===== src/rtl/fetch_sequencer_if.sv =====
// Bundle of run-control, instruction-memory, decode-handshake and redirect signals
// seen by the fetch sequencer; master is the sequencer side, slave the surroundings.
interface fetch_sequencer_if #(
   parameter int ADDR_W  = 4,
   parameter int INSTR_W = 16,
   parameter int CNT_W   = 16
);
   logic               start;
   logic               halt_req;
   logic [ADDR_W-1:0]  imem_addr;
   logic [INSTR_W-1:0] imem_instr;
   logic               out_valid;
   logic               out_ready;
   logic [INSTR_W-1:0] out_instr;
   logic [ADDR_W-1:0]  out_pc;
   logic               redirect_valid;
   logic [ADDR_W-1:0]  redirect_target;
   logic               busy;
   logic               halted;
   logic [CNT_W-1:0]   fetch_count;

   modport master (
      input  start, halt_req, imem_instr, out_ready, redirect_valid, redirect_target,
      output imem_addr, out_valid, out_instr, out_pc, busy, halted, fetch_count
   );

   modport slave (
      output start, halt_req, imem_instr, out_ready, redirect_valid, redirect_target,
      input  imem_addr, out_valid, out_instr, out_pc, busy, halted, fetch_count
   );
endinterface


===== src/rtl/fetch_sequencer.sv =====
// Program counter and fetch controller: reads the instruction memory combinationally,
// resolves local jumps, registers the fetched word and hands it to decode.
module fetch_sequencer #(
   parameter int              ADDR_W     = 4,
   parameter int              INSTR_W    = 16,
   parameter logic [3:0]      JMP_OPCODE = 4'b1011,
   parameter logic [ADDR_W-1:0] RESET_PC = '0,
   parameter int              CNT_W      = 16
) (
   input  logic               clk,
   input  logic               rst,
   fetch_sequencer_if.master  io_fetch
);

   typedef enum logic [1:0] {
      S_IDLE   = 2'd0,
      S_RUN    = 2'd1,
      S_HALTED = 2'd2
   } state_t;

   state_t              r_state;
   state_t              w_state_next;
   logic [ADDR_W-1:0]   r_pc;
   logic                r_out_valid;
   logic [INSTR_W-1:0]  r_out_instr;
   logic [ADDR_W-1:0]   r_out_pc;
   logic [CNT_W-1:0]    r_fetch_count;

   logic                w_redirect;
   logic                w_is_jump;
   logic                w_busy;
   logic                w_halted;
   logic                w_load;
   logic                w_handshake;

   assign w_redirect = io_fetch.redirect_valid;
   assign w_is_jump  = (io_fetch.imem_instr[INSTR_W-1 -: 4] == JMP_OPCODE);

   always_ff @(posedge clk or posedge rst) begin
      if (rst) begin
         r_state <= S_IDLE;
      end else begin
         r_state <= w_state_next;
      end
   end

   // A redirect never changes state; a halting RUN waits until the output is drained.
   always_comb begin
      w_state_next = r_state;
      case (r_state)
         S_IDLE, S_HALTED: begin
            if (!w_redirect && io_fetch.start && !io_fetch.halt_req) begin
               w_state_next = S_RUN;
            end
         end
         S_RUN: begin
            if (!w_redirect && io_fetch.halt_req && !r_out_valid) begin
               w_state_next = S_HALTED;
            end
         end
         default: w_state_next = S_IDLE;
      endcase
   end

   always_comb begin
      w_busy      = (r_state == S_RUN);
      w_halted    = (r_state == S_HALTED);
      w_handshake = r_out_valid && io_fetch.out_ready && !w_redirect;
      w_load      = w_busy && !io_fetch.halt_req && !w_redirect
                    && (!r_out_valid || io_fetch.out_ready);
   end

   always_ff @(posedge clk or posedge rst) begin
      if (rst) begin
         r_pc        <= RESET_PC;
         r_out_valid <= 1'b0;
         r_out_instr <= '0;
         r_out_pc    <= '0;
      end else if (w_redirect) begin
         r_pc        <= io_fetch.redirect_target;
         r_out_valid <= 1'b0;
      end else if (w_load) begin
         if (w_is_jump) begin
            // The jump itself is consumed here and leaves a one-cycle bubble.
            r_pc        <= io_fetch.imem_instr[ADDR_W-1:0];
            r_out_valid <= 1'b0;
         end else begin
            r_out_instr <= io_fetch.imem_instr;
            r_out_pc    <= r_pc;
            r_out_valid <= 1'b1;
            r_pc        <= r_pc + 1'b1;
         end
      end else if (w_handshake) begin
         r_out_valid <= 1'b0;
      end
   end

   always_ff @(posedge clk or posedge rst) begin
      if (rst) begin
         r_fetch_count <= '0;
      end else if (w_handshake && (r_fetch_count != {CNT_W{1'b1}})) begin
         r_fetch_count <= r_fetch_count + 1'b1;
      end
   end

   assign io_fetch.imem_addr   = r_pc;
   assign io_fetch.out_valid   = r_out_valid;
   assign io_fetch.out_instr   = r_out_instr;
   assign io_fetch.out_pc      = r_out_pc;
   assign io_fetch.busy        = w_busy;
   assign io_fetch.halted      = w_halted;
   assign io_fetch.fetch_count = r_fetch_count;

endmodule


===== src/flat_wrapper.sv =====
// flat-port wrapper written by rule: the top's interface ports become plain ports
module fetch_sequencer_flat 
#(
   parameter int              ADDR_W     = 4,
   parameter int              INSTR_W    = 16,
   parameter logic [3:0]      JMP_OPCODE = 4'b1011,
   parameter logic [ADDR_W-1:0] RESET_PC = '0,
   parameter int              CNT_W      = 16
)
  (clk, rst, io_fetch_start, io_fetch_halt_req, io_fetch_imem_instr, io_fetch_out_ready, io_fetch_redirect_valid, io_fetch_redirect_target, io_fetch_imem_addr, io_fetch_out_valid, io_fetch_out_instr, io_fetch_out_pc, io_fetch_busy, io_fetch_halted, io_fetch_fetch_count);
  fetch_sequencer_if #(.ADDR_W(ADDR_W), .INSTR_W(INSTR_W), .CNT_W(CNT_W)) io_fetch_i ();
  input  logic clk;
  input  logic rst;
  input wire logic [$bits(io_fetch_i.start)-1:0] io_fetch_start;
  input wire logic [$bits(io_fetch_i.halt_req)-1:0] io_fetch_halt_req;
  input wire logic [$bits(io_fetch_i.imem_instr)-1:0] io_fetch_imem_instr;
  input wire logic [$bits(io_fetch_i.out_ready)-1:0] io_fetch_out_ready;
  input wire logic [$bits(io_fetch_i.redirect_valid)-1:0] io_fetch_redirect_valid;
  input wire logic [$bits(io_fetch_i.redirect_target)-1:0] io_fetch_redirect_target;
  output wire logic [$bits(io_fetch_i.imem_addr)-1:0] io_fetch_imem_addr;
  output wire logic [$bits(io_fetch_i.out_valid)-1:0] io_fetch_out_valid;
  output wire logic [$bits(io_fetch_i.out_instr)-1:0] io_fetch_out_instr;
  output wire logic [$bits(io_fetch_i.out_pc)-1:0] io_fetch_out_pc;
  output wire logic [$bits(io_fetch_i.busy)-1:0] io_fetch_busy;
  output wire logic [$bits(io_fetch_i.halted)-1:0] io_fetch_halted;
  output wire logic [$bits(io_fetch_i.fetch_count)-1:0] io_fetch_fetch_count;
  assign io_fetch_i.start = io_fetch_start;
  assign io_fetch_i.halt_req = io_fetch_halt_req;
  assign io_fetch_i.imem_instr = io_fetch_imem_instr;
  assign io_fetch_i.out_ready = io_fetch_out_ready;
  assign io_fetch_i.redirect_valid = io_fetch_redirect_valid;
  assign io_fetch_i.redirect_target = io_fetch_redirect_target;
  assign io_fetch_imem_addr = io_fetch_i.imem_addr;
  assign io_fetch_out_valid = io_fetch_i.out_valid;
  assign io_fetch_out_instr = io_fetch_i.out_instr;
  assign io_fetch_out_pc = io_fetch_i.out_pc;
  assign io_fetch_busy = io_fetch_i.busy;
  assign io_fetch_halted = io_fetch_i.halted;
  assign io_fetch_fetch_count = io_fetch_i.fetch_count;
  fetch_sequencer #(.ADDR_W(ADDR_W), .INSTR_W(INSTR_W), .JMP_OPCODE(JMP_OPCODE), .RESET_PC(RESET_PC), .CNT_W(CNT_W)) u_core (.clk(clk), .rst(rst), .io_fetch(io_fetch_i));
endmodule

===== config.mk =====
export PLATFORM = asap7
export DESIGN_NAME = fetch_sequencer_flat
export DESIGN_NICKNAME = d
export VERILOG_FILES = /design/src/rtl/fetch_sequencer_if.sv /design/src/rtl/fetch_sequencer.sv /design/src/flat_wrapper.sv
export SDC_FILE = /design/constraint.sdc
export NUM_CORES = 1
export LEC_CHECK = 0
export ABC_AREA = 1
export BUFFER_PORTS_ARGS = -buffer_cell BUFx4_ASAP7_75t_R
export CORE_MARGIN = 0.75
export CORE_UTILIZATION = 35
export CORNER = TC
export CTS_CLUSTER_DIAMETER = 50
export DETAILED_ROUTE_END_ITERATION = 10
export HOLD_SLACK_MARGIN = 15.0
export PLACE_DENSITY = 0.63
export SYNTH_ARGS = -nofsm -noshare
export SYNTH_HDL_FRONTEND = slang
export SYNTH_SLANG_ARGS = --single-unit
export TNS_END_PERCENT = 30

===== constraint.sdc =====
# times in ps, capacitances in fF
create_clock -name clk -period 790 [get_ports clk]
set_clock_uncertainty 10 [all_clocks]
set_input_delay 118.5 -clock clk [delete_from_list [all_inputs] [get_ports clk]]
set_output_delay 118.5 -clock clk [all_outputs]
set_load 1 [all_outputs]

; Word level (Yosys, flattened, before mapping)
; Index checks and enable logic that the tools add are counted.
[totals]
reg_bits = 43
elab_cells = 46
in_bits = 26
output_inout_bits = 43
[classes]
n_bitwise = 2
n_reduce_logical = 20
n_addsub = 2
n_mux = 10
eq_ne = 6
[op_table]
columns = operator, count
row1 = $add A16 B1 Y16 const B, 1
row2 = $ne A16 B16 Y1 const B, 1
row3 = $mux W4, 3
row4 = $logic_and A1 B1 Y1, 10
row5 = $add A4 B1 Y4 const B, 1
row6 = $eq A4 B4 Y1 const B, 1
row7 = $mux W1, 4
row8 = $mux W2, 2
row9 = $ne A2 B1 Y1 const B, 2
row10 = $pmux W2 S2, 1
row11 = $logic_not A1 Y1, 3
row12 = $reduce_and A3 Y1, 1
row13 = $reduce_bool A3 Y1, 1
row14 = $eq A2 B1 Y1 const B, 1
row15 = $eq A2 B2 Y1 const B, 1
row16 = $logic_not A2 Y1, 1
row17 = $not A1 Y1, 2
row18 = $reduce_and A2 Y1, 1
row19 = $reduce_bool A2 Y1, 1
row20 = $reduce_or A2 Y1, 1
row21 = $logic_or A1 B1 Y1, 1

; Depth between registers and ports, before layout
; Gate-level depths: netlist (run 1).
[logic_depth]
depth_word = 6
mapped_depth = 9
depth_no_buf = 7

; Least setup slack after synthesis (run 1)
; OpenSTA, ideal clock, no wires.
[synth_timing]
kind = in2reg
start = input port io_fetch_redirect_valid
end = register u_core.r_fetch_count[3], in the netlist u_core.io_fetch.fetch_count[3]
required_time_ps = 752.2
path_stages = 6
arrival_time_ps = 299.0
slack_ps = 453.2
setup_ps = 27.8
cell_sequence = BUFx2 > OR3x1 > AOI21x1 > BUFx3 > NAND2x1 > OAI21x1
[synth_via]
elab_chain_cells = 3
[synth_rtl]
columns = element, line_no
row1 = from (decl), flat_wrapper.sv:18  ; input wire logic [$bits(io_fetch_i.redirect_valid)-1:0] io_fetch_redirect_valid;
row2 = $logic_not A1 Y1, fetch_sequencer.sv:68  ; w_handshake = r_out_valid && io_fetch.out_ready && !w_redirect;
row3 = $logic_and A1 B1 Y1, fetch_sequencer.sv:68
row4 = $logic_and A1 B1 Y1, fetch_sequencer.sv:101  ; end else if (w_handshake && (r_fetch_count != {CNT_W{1'b1}})) begin
row5 = to (signal assigned), fetch_sequencer.sv:102  ; r_fetch_count <= r_fetch_count + 1'b1;
row6 = to (decl), fetch_sequencer.sv:27  ; logic [CNT_W-1:0] r_fetch_count;
; Every way passes these cells.
; A chain may end at the register's enable or synchronous reset.

; Worst setup path in the final report (run 1)
[layout_timing]
start = register u_core.r_fetch_count[4], in the netlist u_core.io_fetch.fetch_count[4]
end = register u_core.r_fetch_count[10], in the netlist u_core.io_fetch.fetch_count[10]
[layout_via]
elab_chain_cells = 2
word_cells_on_any_way = 3
[layout_rtl]
columns = element
row1 = branches (longest 2 deep; another with $add A16 B1 Y16)
; Several ways; the timed one is not identified.

==> metrics.yaml, run 1 <==
timing:
  fin_setup_tns_ps: 0
  slew-limit-headroom_pct: 39.15
  max_freq_ghz: 2.561
  worst_pin_slew_ps: 194.7
  finalCriticalPeriod_ps: 390.4
  drv_slew: 0
  setup_ws_ps: 399.6
  setup_viol: 0
  hold_viol_final: 0
  finalCritPeriodShare_pct: 49.42
  rsz0062_at_grt: "false"
drt:
  drc: 0
  routed_wl_um: 691
  drtIter0Drc: 64
  vias_per_cell: 5.612
  first_pass_iters: 2
  wl_per_cell_um: 1.515
  antenna_violating_nets_post_route: 0
  vias: 2559
floorplanning:
  core_um2: 102.5
  num_rows: 37
  dieArea_um2: 139.3
  dieWidth_um: 11.80
  start_util_pct: 36.24
  die_h_um: 11.80
  ioPinCount: 69
grt:
  grt_pass1_vias: 2529
  overflow: 0
  grt_max_degree: 44
  gr-usage-all-layers_pct: 6.513
  grt_pass1_wl_um: 1172
place:
  dp_hpwl_um: 537.3
  dp_slack_ps: 362.6
  io_buffer_count: 68
  gp_routability_congestion: 0.5183
synth:
  netlist_area_um2: 37.15
  syn_area_per_cell_um2: 0.1366
  synth_ff_type: "DFFASRHQNx1"
  yosys_warnings: 1
  synth_cell_types: 28
  ys_seq_elements: 43
  yosysSeqAreaShare_pct: 43.88
  syn_inst: 272
  async_flop_share_pct: 100.0
cells_and_area:
  area_growth_pct: 28.69
  antenna_cells: 0
  nets: 407
  drive_gt1_share_pct: 28.53
setup_path:
  endpoint_kind: "flip-flop"
  path_max_fanout: 18
  critPathKind: "reg -> reg"
  r2r_slack_ps: 400
  rr_startpoint: "u_core.io_fetch.fetch_count[4]"
  crit_path_start_kind: "flip-flop"
  r2r-end: "u_core.io_fetch.fetch_count[10]"
  cp.arrival_ps: 416
  cp_data_required_time_ps: 816
  cp-endpoint: "u_core.io_fetch.fetch_count[10]"
  reg2regPathDepth: 6
  cp-startpoint: "u_core.io_fetch.fetch_count[4]"
job:
  cap_violations: 0
power_and_ir_drop:
  ir_worst_vdd_uv: 1990
  powerDensity_mw_per_mm2: 6277
  p_leak_nw: 32.81
cts:
  cts_tree: "built"
  cts.repair.resized: 0
  htree_levels: 2
  cts.clk_slew.worst_paths_ps: 41
  cts_buffer_depth: 2
  cts_root_buffer: "BUFx2"
  cts_hold_buffers: 0
  clk_latency_ps: 58
  cts_setup_buffers: 0
  numCtsBuffers: 5
  cts_sinks: 43
run_status:
  status: "complete, no violations"
hold_path:
  min_path_type: "reg -> reg"
## worst max-delay path, cell delays in order (launching register included)
cell and delay [ps]:
DFFASRHQNx1 91, NOR2x1 35, NAND2x2 27, NOR2x2 21, AOI21x1 92, INVx4 58, OAI21x1 26
## cells in the mapped netlist, types with 2 or more instances
library cell	number	area, µm²
BUFx2	3	0.2187
OR3x1	2	0.1750
INVx1	52	2.274
NAND2x1	28	2.449
AND2x2	4	0.3499
BUFx3	3	0.2624
OAI21x1	19	2.216
NOR2x2	2	0.2916
XOR2x2	14	2.245
AND3x1	13	1.137
NOR2x1	36	3.149
DFFASRHQNx1	43	16.30
AOI21x1	7	0.8165
NOR3x1	3	0.4811
NAND2x2	7	1.021
AO21x1	23	2.012
OAI22x1	2	0.2916
## metrics by stage
step | cells | total power, mW | instance area (µm²) | hold WS (ps) | utilization, %
global placement | 448 | 0.2721 | 47.21 | 54.58 | 46.06
global route | 456 | 0.3136 | 47.81 | 55.91 | 46.64
finish | 456 | 0.3001 | 47.81 | 52.88 | 46.64
detailed placement | 448 | 0.2735 | 47.21 | 55.58 | 46.06
CTS | 456 | 0.3033 | 47.81 | 53.26 | 46.64
floorplan | 314 | 0.2157 | 38.99 | 51.86 | -
## flip-flops by register name, indices dropped and copies added (netlist names)
| register | cells |
|---|---|
| u_core.io_fetch.imem_addr | 4 |
| u_core.io_fetch.out_pc | 4 |
| u_core.r_state | 2 |
| u_core.io_fetch.out_valid | 1 |
| u_core.io_fetch.fetch_count | 16 |
| u_core.io_fetch.out_instr | 16 |
## kinds of logic after synthesis
logic type / Yosys count / share of synthesized area (%)
xor gates and xnor gates: 14 / 6.044
and+or+nand+nor: 98 / 25.27
AOI/OAI and AO/OA: 54 / 15.78
buffers and inverters: 62 / 8.909
DFF: 43 / 43.88
other: 1 / 0.1177
## cells in the final DEF (no fill, tap or decap)
cell type,instances
BUFx4,68
INVx1,51
DFFASRHQNx1,43
TIEHIx1,43
NOR2x1,36
NAND2x1,28
AO21x1,23
OAI21x1,19
XOR2x2,14
AND3x1,13
NAND2x2,7
AOI21x1,7
BUFx2,5
AND2x2,4
NOR3x1,3
NOR2x2,2
OR3x1,2
INVx2,2
INVx4,2
OAI22x1,2
INVx3,2
AO31x2,1
AND2x4,1
OR2x2,1
AOI211x1,1
AO32x1,1
OR4x1,1
## report_power, final
group / internal (mW) / switching (mW) / leakage [nW]
combinational: 0.0834 / 0.0664 / 25.1
sequential: 0.0966 / 0.0227 / 7.15
clock: 0.00818 / 0.0226 / 0.597
total: 0.188 / 0.112 / 32.8
## worst min-delay path by stage
stage / startpoint / end / slack (ps) / cells past startpoint
2_1_floorplan: u_core.r_state[1] / u_core.r_state[1] / 52 / 1
3_3_place_gp: u_core.r_state[1] / u_core.r_state[1] / 55 / 1
3_5_place_dp: u_core.r_state[1] / u_core.r_state[1] / 56 / 1
4_1_cts: u_core.r_state[1] / u_core.r_state[1] / 53 / 1
5_1_grt: u_core.r_state[1] / u_core.r_state[1] / 56 / 1
6_report: u_core.r_state[1] / u_core.r_state[1] / 53 / 1
## layout make-up
class / count / area, µm²
Fill cell: 592 / 54.69
Clock inverter: 3 / 0.2333
Clock buffer: 5 / 0.3645
Inverter: 54 / 2.435
Tie cell: 43 / 1.881
Multi-Input combinational cell: 166 / 17.50
Sequential cell: 43 / 16.30
Timing Repair Buffer: 68 / 6.940
Tap cell: 74 / 2.158
## per-layer routing
layer	track usage, %	vias to the layer above	wire length, µm
M1	-	1007	-
M4	2.589	37	54
M6	0	0	0
M5	2.021	0	33
M7	0	-	0
M2	14.60	1401	278
M3	12.78	114	325
(Power assumes the default switching activity.)
==> inputs of run 2 (changes only) <==
- PLACE_DENSITY: 0.63 -> 0.65
- clock period: 790 -> 350 ps (I/O delays scaled with it)
==> run 2 against run 1 <==
  * Via count grew 2.3%
  * Final area grew 3.9%
  * Clock power grew to 2.6 times the previous value
  * Sequential share of layout area shrank 1.3 points
  * Non-clock buffer count grew 23
  * Worst hold slack lost 33 ps
  * Die area is the same
  * Total power grew 130%
  * Critical path depth grew 1
  * Core utilization grew 1.8 points
  * Largest power group unchanged
==> metrics.yaml, run 2 (same netlist as run 1, synthesis figures left out) <==
place:
  placed_area_um2: 47.65
  io_buffer_count: 68
  dp_hpwl_um: 543.1
  gp_routability_congestion: 0.5145
cts:
  cts_root_buffer: "BUFx2"
  clk_latency_ps: 59
  htree_levels: 2
  cts_sinks: 43
  cts_tree: "built"
  numCtsBuffers: 5
  cts.clk_slew.worst_paths_ps: 48
  cts.repair.resized: 0
  cts_buffer_depth: 2
timing:
  rsz0062_at_grt: "false"
  drv_slew: 0
  setup_viol: 0
  max_freq_ghz: 3.374
  worst_pin_slew_ps: 192.9
  finalCritPeriodShare_pct: 84.69
  slew-limit-headroom_pct: 39.72
  fin_setup_tns_ps: 0
  finalCriticalPeriod_ps: 296.4
  hold_viol_final: 0
setup_path:
  crit_path_frequent_cell: "NOR2x2"
  reg2regPathDepth: 7
  critPathKind: "reg -> reg"
  path_depth: 7
  endpoint_kind: "flip-flop"
  path_buf_inv: 1
  path_max_fanout: 9
  crit_family: "simple AND/OR/NAND/NOR gates"
  critical_path.cell_chain: "NOR2x2, NAND2x2, NOR2x2, AOI21x1, BUFx3, NAND2x1, OAI21x1"
  max_stage_delay_ps: 88
  cp.arrival_ps: 324
  cp_slowest_cell: "DFFASRHQNx1"
  crit_path_start_kind: "flip-flop"
  cp_data_required_time_ps: 377
floorplanning:
  start_util_pct: 36.24
  core_um2: 102.5
  dieWidth_um: 11.80
  num_rows: 37
  ioPinCount: 69
  dieArea_um2: 139.3
  die_h_um: 11.80
cells_and_area:
  drive_gt1_share_pct: 32.59
  antenna_cells: 0
  most-common-layout-cells: "68 x BUFx4, 51 x INVx1, 43 x DFFASRHQNx1, 43 x TIEHIx1, 36 x NOR2x1"
  final_common_cell: "BUFx4"
  area_growth_pct: 33.71
  fillers: 568
  final_area_um2: 49.67
  nets: 430
power_and_ir_drop:
  switching_power_mw: 0.2594
  powerDensity_mw_per_mm2: 13940
  switching_share_pct: 37.48
  ir_worst_vdd_uv: 3922
  combPwrFrac_pct: 50.3
  intPower_mw: 0.4328
  seqPwrFrac_pct: 38.3
  p_leak_nw: 35.15
  clkPwrFrac_pct: 11.3
drt:
  vias: 2618
  wl_m2_um: 256
  top_layer: "M5"
  drtIter0Drc: 39
  routed_wl_um: 700
  first_pass_iters: 2
  drc: 0
  dr_wl_m4_um: 61
  wl_per_cell_um: 1.461
  antenna_violating_nets_post_route: 0
  dr_wl_m3_um: 352
  vias_per_cell: 5.466
grt:
  overflow: 0
  grt_pass1_vias: 2654
  grt_max_degree: 44
  gr-usage-all-layers_pct: 6.490
  grt_pass1_wl_um: 1173
run_status:
  status: "complete, no violations"
job:
  cap_violations: 0
hold_path:
  min_path_type: "in -> reg"
  hold_depth: 3
[run 2: changes by cell type in the layout (fill, tap and decap cells not counted), sizes merged]
cell	previous run	this run
BUF	73	96
[run 2: repair_timing]
| item | CTS | global route |
|---|---|---|
| setup buffers | 0 | 0 |
| hold buffers | 17 | 1 |
| hold endpoints to repair | 16 | 1 |
[run 2: tightest hold or removal path, stage by stage]
cell and delay (ps):
BUFx4 23, AND2x2 20, AO21x1 17
[run 2: layout make-up]
class	count	area, µm²	share of cell area, %
timing repair buffer	91	8.690	17.49
tap	74	2.158	4.344
sequential	43	16.30	32.81
clock inverter	3	0.3499	0.7044
tie	43	1.881	3.786
multi-input combinational	166	17.50	35.22
inverter	54	2.435	4.902
clock buffer	5	0.3645	0.7338
[run 2: final timing paths]
kind | from | endpoint | slack [ps]
worst max-delay path | u_core.io_fetch.fetch_count[1] | u_core.io_fetch.fetch_count[3] | 54
worst min-delay path | io_fetch_imem_instr[14] | u_core.io_fetch.out_instr[14] | 20
worst max register to register | u_core.io_fetch.fetch_count[1] | u_core.io_fetch.fetch_count[3] | 54
worst min register to register | u_core.r_state[1] | u_core.r_state[1] | 52
max in group asynchronous | rst | u_core.io_fetch.fetch_count[10] | 261
min in group asynchronous | rst | u_core.io_fetch.fetch_count[0] | 28
[run 2: metal layers]
metal	GRT usage [%]	vias to the layer above
M1	-	1053
M2	13.32	1406
M3	13.70	124
M4	2.792	35
M5	1.870	0
M6	0	0
M7	0	-
[run 2: stage by stage]
| stage | total power [mW] | hold WS, ps | util [%] | worst slack (ps) | instances |
|---|---|---|---|---|---|
| finish | 0.6923 | 20.16 | 48.46 | 53.59 | 479 |
| global route | 0.7231 | 16.96 | 48.46 | 41.25 | 479 |
| CTS | 0.7003 | 15.70 | 48.39 | 53.13 | 478 |
| detailed placement | 0.6208 | 54.23 | 46.49 | 58.78 | 453 |
| global placement | 0.6169 | 54.43 | 46.49 | 60.53 | 453 |
| floorplan | 0.4868 | 50.84 | - | 41.88 | 314 |
[run 2: power groups by stage]
stage	clock network, mW	registers, mW	logic [mW]
after floorplan	0	0.266	0.221
after global placement	0	0.271	0.346
after detailed placement	0	0.272	0.349
after CTS	0.0801	0.267	0.353
after global routing	0.0836	0.270	0.369
final	0.0786	0.265	0.348
==> inputs of run 3 (changes only) <==
- clock period: 350 -> 250 ps (I/O delays scaled with it)
==> run 3 against run 2 <==
  * The flow now finishes with violations (negative setup slack)
  * Total power is 57% higher
  * Clock power increased by 42%
  * Worst hold slack got worse by 2.7 ps
  * Critical path type unchanged
  * Highest routed layer unchanged
==> metrics.yaml, run 3 (same netlist as run 1, synthesis figures left out) <==
drt:
  drc: 0
  vias: 2937
  wl_per_cell_um: 1.405
  vias_per_cell: 5.359
  first_pass_iters: 2
  routed_wl_um: 770
  antenna_violating_nets_post_route: 0
  drtIter0Drc: 36
job:
  cap_violations: 0
grt:
  overflow: 0
  grt_pass1_wl_um: 1288
  grt_pass1_vias: 2933
  gr-usage-all-layers_pct: 7.091
  grt_max_degree: 44
floorplanning:
  num_rows: 37
  dieArea_um2: 139.3
  core_um2: 102.5
  ioPinCount: 69
  die_h_um: 11.80
  start_util_pct: 36.24
  dieWidth_um: 11.80
cts:
  cts_sinks: 43
  cts_root_buffer: "BUFx2"
  cts_buffer_depth: 2
  cts_tree: "built"
  cts.clk_slew.worst_paths_ps: 51
  htree_levels: 2
  clk_latency_ps: 60
  numCtsBuffers: 5
hold_path:
  hold_end: "u_core.io_fetch.imem_addr[2]"
  min_path_type: "in -> reg"
  hold_depth: 5
  min-delay-start: "io_fetch_redirect_target[2]"
timing:
  drv_slew: 0
  worst_pin_slew_ps: 83.16
  setup_ws_ps: -6.490
  hold_slack_ps: 17.48
  setup_viol: 7
  max_freq_ghz: 3.899
  finalCritPeriodShare_pct: 102.6
  finalCriticalPeriod_ps: 256.5
  slew-limit-headroom_pct: 74.01
  hold_viol_final: 0
  rsz0062_at_grt: "true"
setup_path:
  endpoint_kind: "flip-flop"
  cp.arrival_ps: 290
  critPathKind: "reg -> reg"
  r2r_slack_ps: -6
  crit_path_start_kind: "flip-flop"
  rr_startpoint: "u_core.io_fetch.fetch_count[10]"
  path_max_fanout: 8
  cp_data_required_time_ps: 284
  r2r-end: "u_core.io_fetch.fetch_count[0]"
  reg2regPathDepth: 7
cells_and_area:
  most-common-layout-cells: "59 x BUFx4, 48 x BUFx2, 43 x DFFASRHQNx1, 43 x TIEHIx1, 37 x BUFx3"
  nets: 499
  fin_util_pct: 55.59
  final_common_cell: "BUFx4"
  antenna_cells: 0
  area_growth_pct: 53.37
  layout.cells.non_filler: 548
  drive_gt1_share_pct: 47.26
run_status:
  violations: "negative setup slack"
  status: "finished with violations"
place:
  gp_routability_congestion: 0.5219
  io_buffer_count: 68
  dp_cells: 484
  dp_hpwl_um: 580
  dp_slack_ps: -4.411
power_and_ir_drop:
  powerDensity_mw_per_mm2: 19040
  ir_worst_vdd_uv: 7255
  p_leak_nw: 47.41
## run 3: cell count changes in the layout (fill, tap and decap cells not counted), moves of 9 or more
cell    delta
BUFx2     +25
BUFx3     +32
INVx2     +10
BUFx4f    +10
BUFx6f    +11
BUFx4      -9
INVx1     -15
## run 3: worst max-delay path, cell delays in order, from the launching register on
cell	delay, ps
DFFASRHQNx1	70
BUFx3	24
NOR2x1	12
NAND2x1	14
NOR2x1	15
AOI21x1	26
BUFx6f	33
XOR2x2	35
## run 3: per-stage QoR
stage	area (µm²)	total power [mW]	setup TNS, ps
floorplan	39.16	0.6862	-1153
global placement	50.88	0.9270	0
detailed placement	50.88	0.9326	-38.12
CTS	55.05	1.066	-39.63
global route	56.98	1.129	-157.7
finish	56.98	1.085	-19.89
## run 3: where the power goes
group | switching (mW) | total [mW] | internal [mW]
Sequential | 0.0457 | 0.351 | 0.305
Combinational | 0.278 | 0.623 | 0.345
Clock | 0.0821 | 0.112 | 0.0295
Total | 0.405 | 1.08 | 0.679
## run 3: worst max-delay path by stage
stage / start / endpoint / slack, ps / cells after the start
after global placement: u_core.r_state[0] / u_core.io_fetch.out_instr[12] / 1 / 7
after global routing: u_core.io_fetch.fetch_count[10] / u_core.io_fetch.fetch_count[2] / -15 / 8
final: u_core.io_fetch.fetch_count[10] / u_core.io_fetch.fetch_count[0] / -6 / 7
after CTS: u_core.io_fetch.fetch_count[10] / u_core.io_fetch.fetch_count[2] / -8 / 8
after floorplan: u_core.io_fetch.fetch_count[1] / u_core.io_fetch.fetch_count[1] / -47 / 7
after detailed placement: u_core.r_state[0] / u_core.io_fetch.out_instr[12] / -4 / 7
## run 3: area by class of cell
class	instances	area, µm²
fill	562	45.52
multi-input combinational	166	18.02
sequential	43	16.30
timing repair buffer	160	15.16
inverter	54	2.741
tap	74	2.158
tie	43	1.881
clock buffer	5	0.3645
clock inverter	3	0.3499
## run 3: per-layer routing
metal  wire [µm]  up-vias  GRT usage [%]  share of wire (%)
M7             0        -              0                  0
M2           281     1575          14.59                 36
M1             -     1191              -                  -
M6             0        0              0                  0
M4            71       32          2.996                9.2
M5            28        0          1.659                3.6
M3           389      139          15.26                 51
## run 3: what timing repair did
action,in CTS,in global routing
endpoints found under the hold margin,66,2
endpoints found under the setup margin,29,49
gates resized for setup,12,32
setup buffers,3,11
pin swaps,2,5
hold buffers,41,2
